$ cat config.mk
export PLATFORM = ihp-sg13g2
export DESIGN_NAME = instr_loader_flat
export DESIGN_NICKNAME = d
export VERILOG_FILES = /design/src/rtl/instr_loader_if.sv /design/src/rtl/instr_loader.sv /design/src/flat_wrapper.sv
export SDC_FILE = /design/constraint.sdc
export NUM_CORES = 1
export LEC_CHECK = 0
export BUFFER_PORTS_ARGS = -buffer_cell sg13g2_buf_2
export CAP_MARGIN = 20
export CORE_UTILIZATION = 47
export CTS_BUF_LIST = sg13g2_buf_8
export CTS_CLUSTER_DIAMETER = 120
export DETAILED_ROUTE_END_ITERATION = 6
export PLACE_DENSITY = 0.66
export SLEW_MARGIN = 20
export SYNTH_ARGS = -nofsm -noshare
export SYNTH_HDL_FRONTEND = slang
export SYNTH_SLANG_ARGS = --single-unit
$ cat constraint.sdc
create_clock -name clk -period 3.14 [get_ports clk]
set_input_delay 0.157 -clock clk [delete_from_list [all_inputs] [get_ports clk]]
set_output_delay 0.157 -clock clk [all_outputs]
set_load 0.01 [all_outputs]
$ cat src/rtl/instr_loader_if.sv
// Boot-path bundle between the host byte stream, the loader and the instruction memory write port.
// The master modport drives bytes and commands in; the slave modport is the loader itself.
interface instr_loader_if #(
    parameter int A_WIDTH   = 32,
    parameter int LEN_WIDTH = 13
);
    logic                 start;
    logic [LEN_WIDTH-1:0] length;
    logic [7:0]           s_data;
    logic                 s_valid;
    logic                 s_ready;
    logic                 mem_we;
    logic [A_WIDTH-1:0]   mem_addr;
    logic [31:0]          mem_wdata;
    logic [3:0]           mem_be;
    logic                 busy;
    logic                 done;
    logic                 error;

    modport master (
        output start, length, s_data, s_valid,
        input  s_ready, mem_we, mem_addr, mem_wdata, mem_be, busy, done, error
    );

    modport slave (
        input  start, length, s_data, s_valid,
        output s_ready, mem_we, mem_addr, mem_wdata, mem_be, busy, done, error
    );
endinterface

$ cat src/rtl/instr_loader.sv
// Streams a program image byte by byte into instruction memory from BASE_ADDR upward,
// packing bytes little-endian into words and issuing one byte-enabled write per word.
module instr_loader #(
    parameter int                 A_WIDTH   = 32,
    parameter logic [A_WIDTH-1:0] BASE_ADDR = A_WIDTH'(32'hBFC00000),
    parameter int                 MEM_BYTES = 4096,
    parameter int                 LEN_WIDTH = 13
) (
    input  logic         clk,
    input  logic         rst,
    instr_loader_if.slave bus
);
    typedef enum logic [2:0] {
        IDLE,
        FILL,
        WRITE,
        DONE,
        ERR
    } state_t;

    localparam logic [LEN_WIDTH-1:0] MEM_LIMIT = LEN_WIDTH'(MEM_BYTES);

    state_t               state;
    state_t               state_next;
    logic [LEN_WIDTH-1:0] len_q;
    logic [LEN_WIDTH-1:0] cnt;
    logic [A_WIDTH-1:0]   addr_q;
    logic [31:0]          buf_q;
    logic [3:0]           be_q;
    logic                 start_ok;
    logic                 take;

    // NOTE: every signal written here gets a default first, so no path leaves one unassigned (no latch).
    always_comb begin
        state_next    = state;
        start_ok      = 1'b0;
        take          = 1'b0;
        bus.s_ready   = 1'b0;
        bus.mem_we    = 1'b0;
        bus.mem_addr  = '0;
        bus.mem_wdata = '0;
        bus.mem_be    = '0;
        bus.busy      = 1'b0;
        bus.done      = 1'b0;
        bus.error     = 1'b0;

        case (state)
            IDLE, DONE, ERR: begin
                bus.done  = (state == DONE);
                bus.error = (state == ERR);
                if (bus.start) begin
                    start_ok = 1'b1;
                    if (bus.length == '0)
                        state_next = DONE;
                    else if (bus.length > MEM_LIMIT)
                        state_next = ERR;
                    else
                        state_next = FILL;
                end
            end
            FILL: begin
                bus.s_ready = 1'b1;
                bus.busy    = 1'b1;
                take        = bus.s_valid;
                // A word is flushed when its top lane fills or the image runs out.
                if (take && ((cnt[1:0] == 2'd3) || ((cnt + LEN_WIDTH'(1)) == len_q)))
                    state_next = WRITE;
            end
            WRITE: begin
                bus.busy      = 1'b1;
                bus.mem_we    = 1'b1;
                bus.mem_addr  = addr_q;
                bus.mem_wdata = buf_q;
                bus.mem_be    = be_q;
                state_next    = (cnt == len_q) ? DONE : FILL;
            end
            default: state_next = IDLE;
        endcase
    end

    // NOTE: sequential state uses non-blocking assignments so all registers update from pre-edge values.
    always_ff @(posedge clk or posedge rst) begin
        if (rst) begin
            state  <= IDLE;
            len_q  <= '0;
            cnt    <= '0;
            addr_q <= '0;
            buf_q  <= '0;
            be_q   <= '0;
        end else begin
            state <= state_next;
            if (start_ok) begin
                len_q  <= bus.length;
                cnt    <= '0;
                addr_q <= BASE_ADDR;
                buf_q  <= '0;
                be_q   <= '0;
            end else if (take) begin
                buf_q[{cnt[1:0], 3'b000} +: 8] <= bus.s_data;
                be_q[cnt[1:0]]                 <= 1'b1;
                cnt                            <= cnt + LEN_WIDTH'(1);
            end else if (state == WRITE) begin
                addr_q <= addr_q + A_WIDTH'(4);
                buf_q  <= '0;
                be_q   <= '0;
            end
        end
    end
endmodule

$ cat src/flat_wrapper.sv
// flat-port wrapper written by rule: the top's interface ports become plain ports
module instr_loader_flat 
#(
    parameter int                 A_WIDTH   = 32,
    parameter logic [A_WIDTH-1:0] BASE_ADDR = A_WIDTH'(32'hBFC00000),
    parameter int                 MEM_BYTES = 4096,
    parameter int                 LEN_WIDTH = 13
)
  (clk, rst, bus_start, bus_length, bus_s_data, bus_s_valid, bus_s_ready, bus_mem_we, bus_mem_addr, bus_mem_wdata, bus_mem_be, bus_busy, bus_done, bus_error);
  instr_loader_if #(.A_WIDTH(A_WIDTH), .LEN_WIDTH(LEN_WIDTH)) bus_i ();
  input  logic clk;
  input  logic rst;
  input wire logic [$bits(bus_i.start)-1:0] bus_start;
  input wire logic [$bits(bus_i.length)-1:0] bus_length;
  input wire logic [$bits(bus_i.s_data)-1:0] bus_s_data;
  input wire logic [$bits(bus_i.s_valid)-1:0] bus_s_valid;
  output wire logic [$bits(bus_i.s_ready)-1:0] bus_s_ready;
  output wire logic [$bits(bus_i.mem_we)-1:0] bus_mem_we;
  output wire logic [$bits(bus_i.mem_addr)-1:0] bus_mem_addr;
  output wire logic [$bits(bus_i.mem_wdata)-1:0] bus_mem_wdata;
  output wire logic [$bits(bus_i.mem_be)-1:0] bus_mem_be;
  output wire logic [$bits(bus_i.busy)-1:0] bus_busy;
  output wire logic [$bits(bus_i.done)-1:0] bus_done;
  output wire logic [$bits(bus_i.error)-1:0] bus_error;
  assign bus_i.start = bus_start;
  assign bus_i.length = bus_length;
  assign bus_i.s_data = bus_s_data;
  assign bus_i.s_valid = bus_s_valid;
  assign bus_s_ready = bus_i.s_ready;
  assign bus_mem_we = bus_i.mem_we;
  assign bus_mem_addr = bus_i.mem_addr;
  assign bus_mem_wdata = bus_i.mem_wdata;
  assign bus_mem_be = bus_i.mem_be;
  assign bus_busy = bus_i.busy;
  assign bus_done = bus_i.done;
  assign bus_error = bus_i.error;
  instr_loader #(.A_WIDTH(A_WIDTH), .BASE_ADDR(BASE_ADDR), .MEM_BYTES(MEM_BYTES), .LEN_WIDTH(LEN_WIDTH)) u_core (.clk(clk), .rst(rst), .bus(bus_i));
endmodule
==> results of run 1 <==
## cell families after synthesis
kind of cell / Yosys count / share of synthesized area, %
simple gates: 270 / 25.99
flops: 95 / 50.66
buf+inv: 75 / 5.865
compound gates: 68 / 7.576
xor+xnor: 51 / 8.057
mux: 9 / 1.777
other cells: 1 / 0.07899
## power by group through the flow
| stage | registers, uW | logic [uW] | clock network, uW |
|---|---|---|---|
| floorplan | 2060 | 594 | 0 |
| global placement | 2110 | 768 | 0 |
| detailed placement | 2110 | 780 | 0 |
| CTS | 2100 | 783 | 705 |
| global route | 2120 | 869 | 749 |
| finish | 2090 | 771 | 692 |
## worst paths after layout
path	end	slack, ps	depth (start not counted)
hold / removal	u_core.len_q[8]	90	3
max in group asynchronous	u_core.len_q[7]	2160	5
min in group asynchronous	u_core.buf_q[3]	210	2
hold reg to reg	u_core.buf_q[20]	300	2
setup reg to reg	u_core.addr_q[27]	1410	8
setup / recovery	bus_mem_wdata[5]	1260	7
## through the flow
step | cells | util [%] | power [uW]
after global routing | 685 | 55.03 | 3735
final | 685 | 55.03 | 3557
after floorplan | 570 | - | 2650
after global placement | 667 | 52.88 | 2874
after CTS | 685 | 55.03 | 3583
after detailed placement | 667 | 52.88 | 2890
## critical path, stage by stage, from the launching register on
cell             delay, ps
sg13g2_dfrbpq_1        190
sg13g2_nand2b_2        150
sg13g2_nor2_1          330
sg13g2_buf_1           260
sg13g2_buf_1           190
sg13g2_buf_1           170
sg13g2_and2_1          120
sg13g2_buf_2            80
## state kept, by name (all words and copies together), names as in the netlist
| register | cells |
|---|---|
| u_core.len_q | 13 |
| u_core.state | 3 |
| u_core.cnt | 13 |
| u_core.buf_q | 32 |
| u_core.addr_q | 30 |
| u_core.be_q | 4 |
## placed cells by master (no fill, tap or decap), drive strengths merged, types with 3 or more instances in the layout
cell type,netlist,final
buf,42,156
dfrbpq,95,95
and2,80,80
nand2,66,66
nor2,43,43
inv,33,34
o21ai,29,29
xnor2,26,26
xor2,25,25
a22oi,18,18
nand3,17,17
nor3,14,14
nor4,11,11
nand4,10,10
a21o,10,10
a21oi,9,9
mux2,9,9
nor2b,6,6
or2,5,5
and3,4,4
nand2b,4,4
and4,4,4
nand3b,3,3
## layout make-up
cell class	count	area share [%]
tie	2	0.1393
multi-input combinational	398	38.26
inverter	33	1.723
clock buffer	17	3.847
sequential	95	44.65
clock inverter	1	0.05222
timing repair buffer	139	11.33
## metal layers
layer   track usage [%]  wire length, um  part of all wire, %  vias up
Metal1                -                -                    -     2170
Metal2            21.02             9724                   56     1820
Metal3            11.28             7043                   41       77
Metal4           0.1922              507                  2.9        3
Metal5                0               20                 0.12        -
==> results.json, run 1 <==
{
  "unrepaired_setup_endpoints_after_global_routing": "false",
  "synthesis.area_per_instance_um2": 16.15,
  "yosysWarnings": 1,
  "maximum_number_of_pins_on_one_net_before_global_route_repair": 17,
  "number_of_detailed_routing_iterations_run_before_antenna_repair": 4,
  "worst_setup_path_startpoint": "u_core.state[2]",
  "first_iter_violations": 209,
  "placeableCoreArea_mm2": 0.01894,
  "die_w_um": 174.8,
  "gp_congestion": 0.5063,
  "cts.root.buffer_cell": "sg13g2_buf_8",
  "layout.area.seq_mm2": 0.004654,
  "post-synth-top-count-cell": "sg13g2_dfrbpq_1",
  "timing_worst_setup_path_type": "register to output port",
  "internal_power_uw": 2683,
  "setup_tns_ps": 0,
  "first_global_vias": 4210,
  "endpoint_kind": "output port",
  "power_per_cell_area_mw_per_mm2": 341.2,
  "grt_first_pass_wirelength_um": 27700,
  "peak_clock_frequency_supported_by_timing_mhz": 530.7,
  "hold_start": "bus_length[8]",
  "multi_input_area_mm2": 0.003988,
  "cp_data_arrival_time_ps": 1730,
  "final_design_area_no_fill_mm2": 0.01042,
  "drc": 0,
  "die_area_mm2": 0.03056,
  "initial_standard_cell_utilization_of_the_core_pct": 48.51,
  "clock_sink_count": 95,
  "fin_crit_sh_pct": 60.01,
  "worstMarginPinSlew_ps": 391.9,
  "finish.net_count": 711,
  "route.detailed.wl_per_inst_um": 25.25,
  "outcome": "finished, violations left",
  "postPlaceCellArea_mm2": 0.01002,
  "net-switching-power_uw": 872.6,
  "drv_fanout": 1,
  "globalRouteOverflowTotal": 0,
  "dieHeight_um": 174.8,
  "path_clk_slew_ps": 30,
  "ys_types": 36,
  "report.final.slew_viol_count": 0,
  "cts.hold.buffers_added": 0,
  "violations_in_the_final_reports": "max-fanout violations",
  "tap-cell-count": 0,
  "finalClockSkew_ps": 3.701,
  "prevailing_post_synth_register_cell": "sg13g2_dfrbpq_1",
  "synth.area.top_cells": "sg13g2_dfrbpq_1 (51%), sg13g2_and2_1 (7.9%), sg13g2_nand2_1 (5.1%)",
  "worst-path-max-fanout": 8,
  "number_of_antenna_diodes": 0,
  "crit-reg2reg-launch": "u_core.state[0]",
  "syn-instance-count": 569,
  "synth_commonest_cells": "sg13g2_dfrbpq_1 (95), sg13g2_and2_1 (80), sg13g2_nand2_1 (65)",
  "min_delay_worst_type": "primary input to register",
  "std_cell_rows": 36,
  "routed_wl_um": 17300,
  "timing.final.crit_period_ps": 1884,
  "whs_ps": 94.53,
  "post_synth_instance_area_mm2": 0.009188,
  "postLayoutSetupSlackWorst_ps": 1256,
  "postSynthRegisterBits": 95,
  "setup.worst_path.start_class": "register",
  "critical_path_required_time_ps": 2980,
  "finalHoldViolations": 0,
  "clk-insertion-delay-late_ps": 230,
  "grt_usage_pct": 7.831,
  "fill_cells": 1075,
  "detailedPlacementHpwl_um": 13700,
  "fraction_of_layout_cells_with_a_size_suffix_above_1_pct": 17.52,
  "power.clock.fraction_pct": 19.5,
  "dp_slack_ps": 1405,
  "slew_headroom_pct": 84.37,
  "htree_levels": 4,
  "leakagePower_uw": 0.5821,
  "worst_case_vdd_ir_drop_mv": 2.850,
  "pwr-share-comb_pct": 21.7,
  "routed-via-count": 4070,
  "io_pins": 98,
  "cts_max_path_buffers": 2,
  "netSwitchingFraction_pct": 24.53,
  "cts_tree": "built",
  "cts_setup_buffers": 0,
  "setup_viol_count_final": 0,
  "synth_top_area_cell": "sg13g2_dfrbpq_1",
  "power_share_of_the_sequential_group_pct": 58.9,
  "final_antenna_net_count": 0,
  "synth.yosys.seq_area_share_pct": 50.66,
  "area.growth.synth_to_final_pct": 13.45,
  "numCtsBuffers": 17,
  "synth_top_area_share_pct": 50.66,
  "initial_antenna_violation_count": 0,
  "post_cts_resize_count": 0,
  "cap_violations": 0,
  "routed_via_density": 5.942,
  "numPortBuffers": 95
}
Note: power is estimated with default switching activity, not from simulation.
==> run 2, diff against run 1 <==
--- a/config.mk
+++ b/config.mk
@@ -5,13 +5,14 @@
 export SDC_FILE = /design/constraint.sdc
 export NUM_CORES = 1
 export LEC_CHECK = 0
+export ABC_AREA = 1
 export BUFFER_PORTS_ARGS = -buffer_cell sg13g2_buf_2
 export CAP_MARGIN = 20
 export CORE_UTILIZATION = 47
 export CTS_BUF_LIST = sg13g2_buf_8
 export CTS_CLUSTER_DIAMETER = 120
 export DETAILED_ROUTE_END_ITERATION = 6
-export PLACE_DENSITY = 0.66
+export PLACE_DENSITY = 0.69
 export SLEW_MARGIN = 20
 export SYNTH_ARGS = -nofsm -noshare
 export SYNTH_HDL_FRONTEND = slang
==> constraint.sdc (replaced) <==
create_clock -name clk -period 1.7 [get_ports clk]
set_input_delay 0.085 -clock clk [delete_from_list [all_inputs] [get_ports clk]]
set_output_delay 0.085 -clock clk [all_outputs]
set_load 0.01 [all_outputs]
==> results.json, run 2 <==
{
  "first_iter_violations": 148,
  "critical_path_required_time_ps": 1800,
  "cts.root.buffer_cell": "sg13g2_buf_8",
  "violations_in_the_final_reports": "max-fanout violations, negative setup slack",
  "postLayoutSetupSlackWorst_ps": -238.3,
  "syn-instance-count": 562,
  "unrepaired_setup_endpoints_after_global_routing": "true",
  "final_antenna_net_count": 0,
  "synth_top_area_cell": "sg13g2_dfrbpq_1",
  "detailedPlacementHpwl_um": 14000,
  "number_of_detailed_routing_iterations_run_before_antenna_repair": 4,
  "cp_num_buf_inv": 2,
  "r2r_cells": 14,
  "crit_top_cell": "sg13g2_nor3_2",
  "htree_levels": 4,
  "cap_violations": 0,
  "drc": 0,
  "placed_cells": 712,
  "finish.net_count": 786,
  "endpoint_kind": "register",
  "route.detailed.wl_per_inst_um": 23.51,
  "leakagePower_uw": 0.4944,
  "finalHoldViolations": 0,
  "synth.mux.area_fraction_pct": 2.292,
  "timing_worst_setup_path_type": "register to register",
  "synth.area.top_cells": "sg13g2_dfrbpq_1 (53%), sg13g2_nor2_1 (6.1%), sg13g2_o21ai_1 (5.8%)",
  "placeableCoreArea_mm2": 0.01797,
  "cts_tree": "built",
  "routed_via_density": 5.682,
  "net-switching-power_uw": 1590,
  "drv_fanout": 1,
  "cp_data_arrival_time_ps": 2040,
  "peak_clock_frequency_supported_by_timing_mhz": 515.9,
  "cp_slowest_stage_delay_ps": 190,
  "maximum_number_of_pins_on_one_net_before_global_route_repair": 17,
  "slew_headroom_pct": 86.13,
  "path_clk_slew_ps": 30,
  "pwr-share-comb_pct": 22.1,
  "worstMarginPinSlew_ps": 347.8,
  "first_global_vias": 4494,
  "globalRouteOverflowTotal": 0,
  "whs_path_depth": 3,
  "postSynthRegisterBits": 95,
  "initial_antenna_violation_count": 0,
  "synth.yosys.seq_area_share_pct": 53.45,
  "internal_power_uw": 4787,
  "largest-register": "u_core.buf_q",
  "whs_ps": 40.82,
  "finalClockSkew_ps": 5.143,
  "setup.worst_path.start_class": "register",
  "io_pins": 98,
  "post_synth_instance_area_mm2": 0.008707,
  "gp_congestion": 0.5190,
  "setup_viol_count_final": 7,
  "critical_path.cell_chain": "inv_2 -> nor3_2 -> nand4_1 -> nor3_2 -> nand4_1 -> nor3_2 -> nand4_1 -> nor3_2 -> nand4_1 -> buf_2 -> nor3_2 -> nand3_1 -> nand2_1 -> nand3_1",
  "dieHeight_um": 171.1,
  "min_delay_worst_type": "primary input to register",
  "prevailing_post_synth_register_cell": "sg13g2_dfrbpq_1",
  "ys_types": 26,
  "fin_crit_sh_pct": 114.0,
  "tap-cell-count": 0,
  "crit_path_top_delay_cell": "sg13g2_dfrbpq_2",
  "number_of_antenna_diodes": 0,
  "netSwitchingFraction_pct": 24.93,
  "timing.critical_path.max_delay_family": "simple AND/OR/NAND/NOR gates",
  "hold_start": "bus_length[10]",
  "std_cell_rows": 35,
  "synth-xor-area-share_pct": 3.334,
  "power.clock.fraction_pct": 21.0,
  "outcome": "finished, violations left",
  "initial_standard_cell_utilization_of_the_core_pct": 48.45,
  "fraction_of_layout_cells_with_a_size_suffix_above_1_pct": 21.58,
  "clock_sink_count": 95,
  "routed_wl_um": 18200,
  "postPlaceCellArea_mm2": 0.009988,
  "crit-reg2reg-launch": "u_core.addr_q[4]",
  "worst_r2r_endpoint": "u_core.addr_q[29]",
  "grt_usage_pct": 8.468,
  "numPortBuffers": 95,
  "worst-path-max-fanout": 6,
  "clk-insertion-delay-late_ps": 230,
  "r2r_slack_ps": -240,
  "report.power.total_uw": 6378,
  "grt_first_pass_wirelength_um": 28500,
  "final_design_area_no_fill_mm2": 0.01084,
  "report.final.slew_viol_count": 0,
  "worst_case_vdd_ir_drop_mv": 7.600,
  "synthesis.area_per_instance_um2": 15.49,
  "layout.cells.most_common": "sg13g2_buf_2",
  "synth_comb_area_leader": "simple AND/OR/NAND/NOR gates",
  "synth-compound-area-share_pct": 8.168,
  "synth_top_area_share_pct": 53.45,
  "routed-via-count": 4398,
  "largest_register_ffs": 32,
  "yosysWarnings": 1,
  "synth_commonest_cells": "sg13g2_dfrbpq_1 (95), sg13g2_nor2_1 (73), sg13g2_inv_1 (66)",
  "numCtsBuffers": 17,
  "hold-path-endpoint": "u_core.len_q[10]",
  "synth_simple_gate_area_share_pct": 26.78,
  "cts_max_path_buffers": 2,
  "power_per_cell_area_mw_per_mm2": 588.5,
  "layout.cells.most_common_list": "sg13g2_buf_2 (102), sg13g2_buf_1 (94), sg13g2_dfrbpq_1 (90)",
  "timing.final.crit_period_ps": 1938,
  "post-synth-top-count-cell": "sg13g2_dfrbpq_1",
  "area.growth.synth_to_final_pct": 24.46,
  "power_share_of_the_sequential_group_pct": 56.9,
  "die_area_mm2": 0.02928,
  "die_w_um": 171.1,
  "stdcell_count": 774,
  "reg_top3": "u_core.buf_q: 32 flops, u_core.addr_q: 30 flops"
}
## run 2: changes by cell type after synthesis, sizes merged, moves of 9 or more
| cell | change |
|---|---|
| o21ai | +27 |
| a22oi | -18 |
| a21o | -9 |
| and2 | -76 |
| xnor2 | -14 |
| nor2 | +30 |
| a21oi | +12 |
| xor2 | -17 |
| nor3 | +26 |
| buf | -24 |
| inv | +34 |
| nor2b | +45 |
## run 2: repair_timing
action                                  CTS  global route
pin swaps                                 5            15
endpoints found under the setup margin    8            57
resized for setup                         6            30
hold buffers                              0             0
setup buffers                            28            11
## run 2: area by class of cell
class                      instances  area [um2]
fill                            1002        7134
sequential                        95        4663
multi-input combinational        381        3665
timing repair buffer             197        1631
clock buffer                      17       401.0
inverter                          67       381.0
clock inverter                    15       81.65
tie                                2       14.52
## run 2: tightest hold or removal path, delay by kind of cell
kind | cells | cell delay, ps
and+or+nand+nor | 1 | 40
buffers and inverters | 1 | 60
AOI/OAI and AO/OA | 1 | 40
## run 2: per-stage QoR
step | worst slack, ps | util [%] | TNS, ps
4_1_cts | -260.4 | 59.56 | -1907
3_5_place_dp | -245.5 | 55.58 | -1436
2_1_floorplan | -159.7 | - | -801.4
6_report | -238.3 | 60.30 | -1473
5_1_grt | -430.6 | 60.30 | -3231
3_3_place_gp | -151.6 | 55.58 | -779.1
## run 2: worst max path at each step
stage,start,end,depth (start not counted),slack [ps]
after CTS,u_core.addr_q[5],u_core.addr_q[29],13,-260
after global routing,u_core.addr_q[4],u_core.addr_q[29],14,-430
after detailed placement,u_core.addr_q[2],u_core.addr_q[29],13,-250
final,u_core.addr_q[4],u_core.addr_q[29],14,-240
after floorplan,u_core.addr_q[3],u_core.addr_q[31],13,-160
after global placement,u_core.addr_q[3],u_core.addr_q[29],13,-150
## run 2: logic make-up (layout without fill, tap and decap cells)
| group | after synthesis | count (layout) |
|---|---|---|
| AO/OA/AOI/OAI | 78 | 78 |
| XOR/XNOR | 20 | 20 |
| buffers and inverters | 85 | 296 |
| flip-flops | 95 | 95 |
| multiplexers | 11 | 11 |
| other | 1 | 2 |
| AND/OR/NAND/NOR | 272 | 272 |
## run 2: power groups by stage
stage          clock, uW  combinational (uW)  sequential, uW
3_5_place_dp           0                1370            3660
3_3_place_gp           0                1340            3640
6_report            1340                1410            3630
2_1_floorplan          0                 930            3610
4_1_cts             1370                1380            3630
5_1_grt             1440                1580            3660
## run 2: per-layer routing
layer | up-vias | wire (um) | global-route usage [%]
Metal1 | 2314 | - | -
Metal2 | 1992 | 9544 | 20.78
Metal3 | 92 | 8170 | 13.63
Metal4 | 0 | 484 | 0.2019
Metal5 | - | 0 | 0
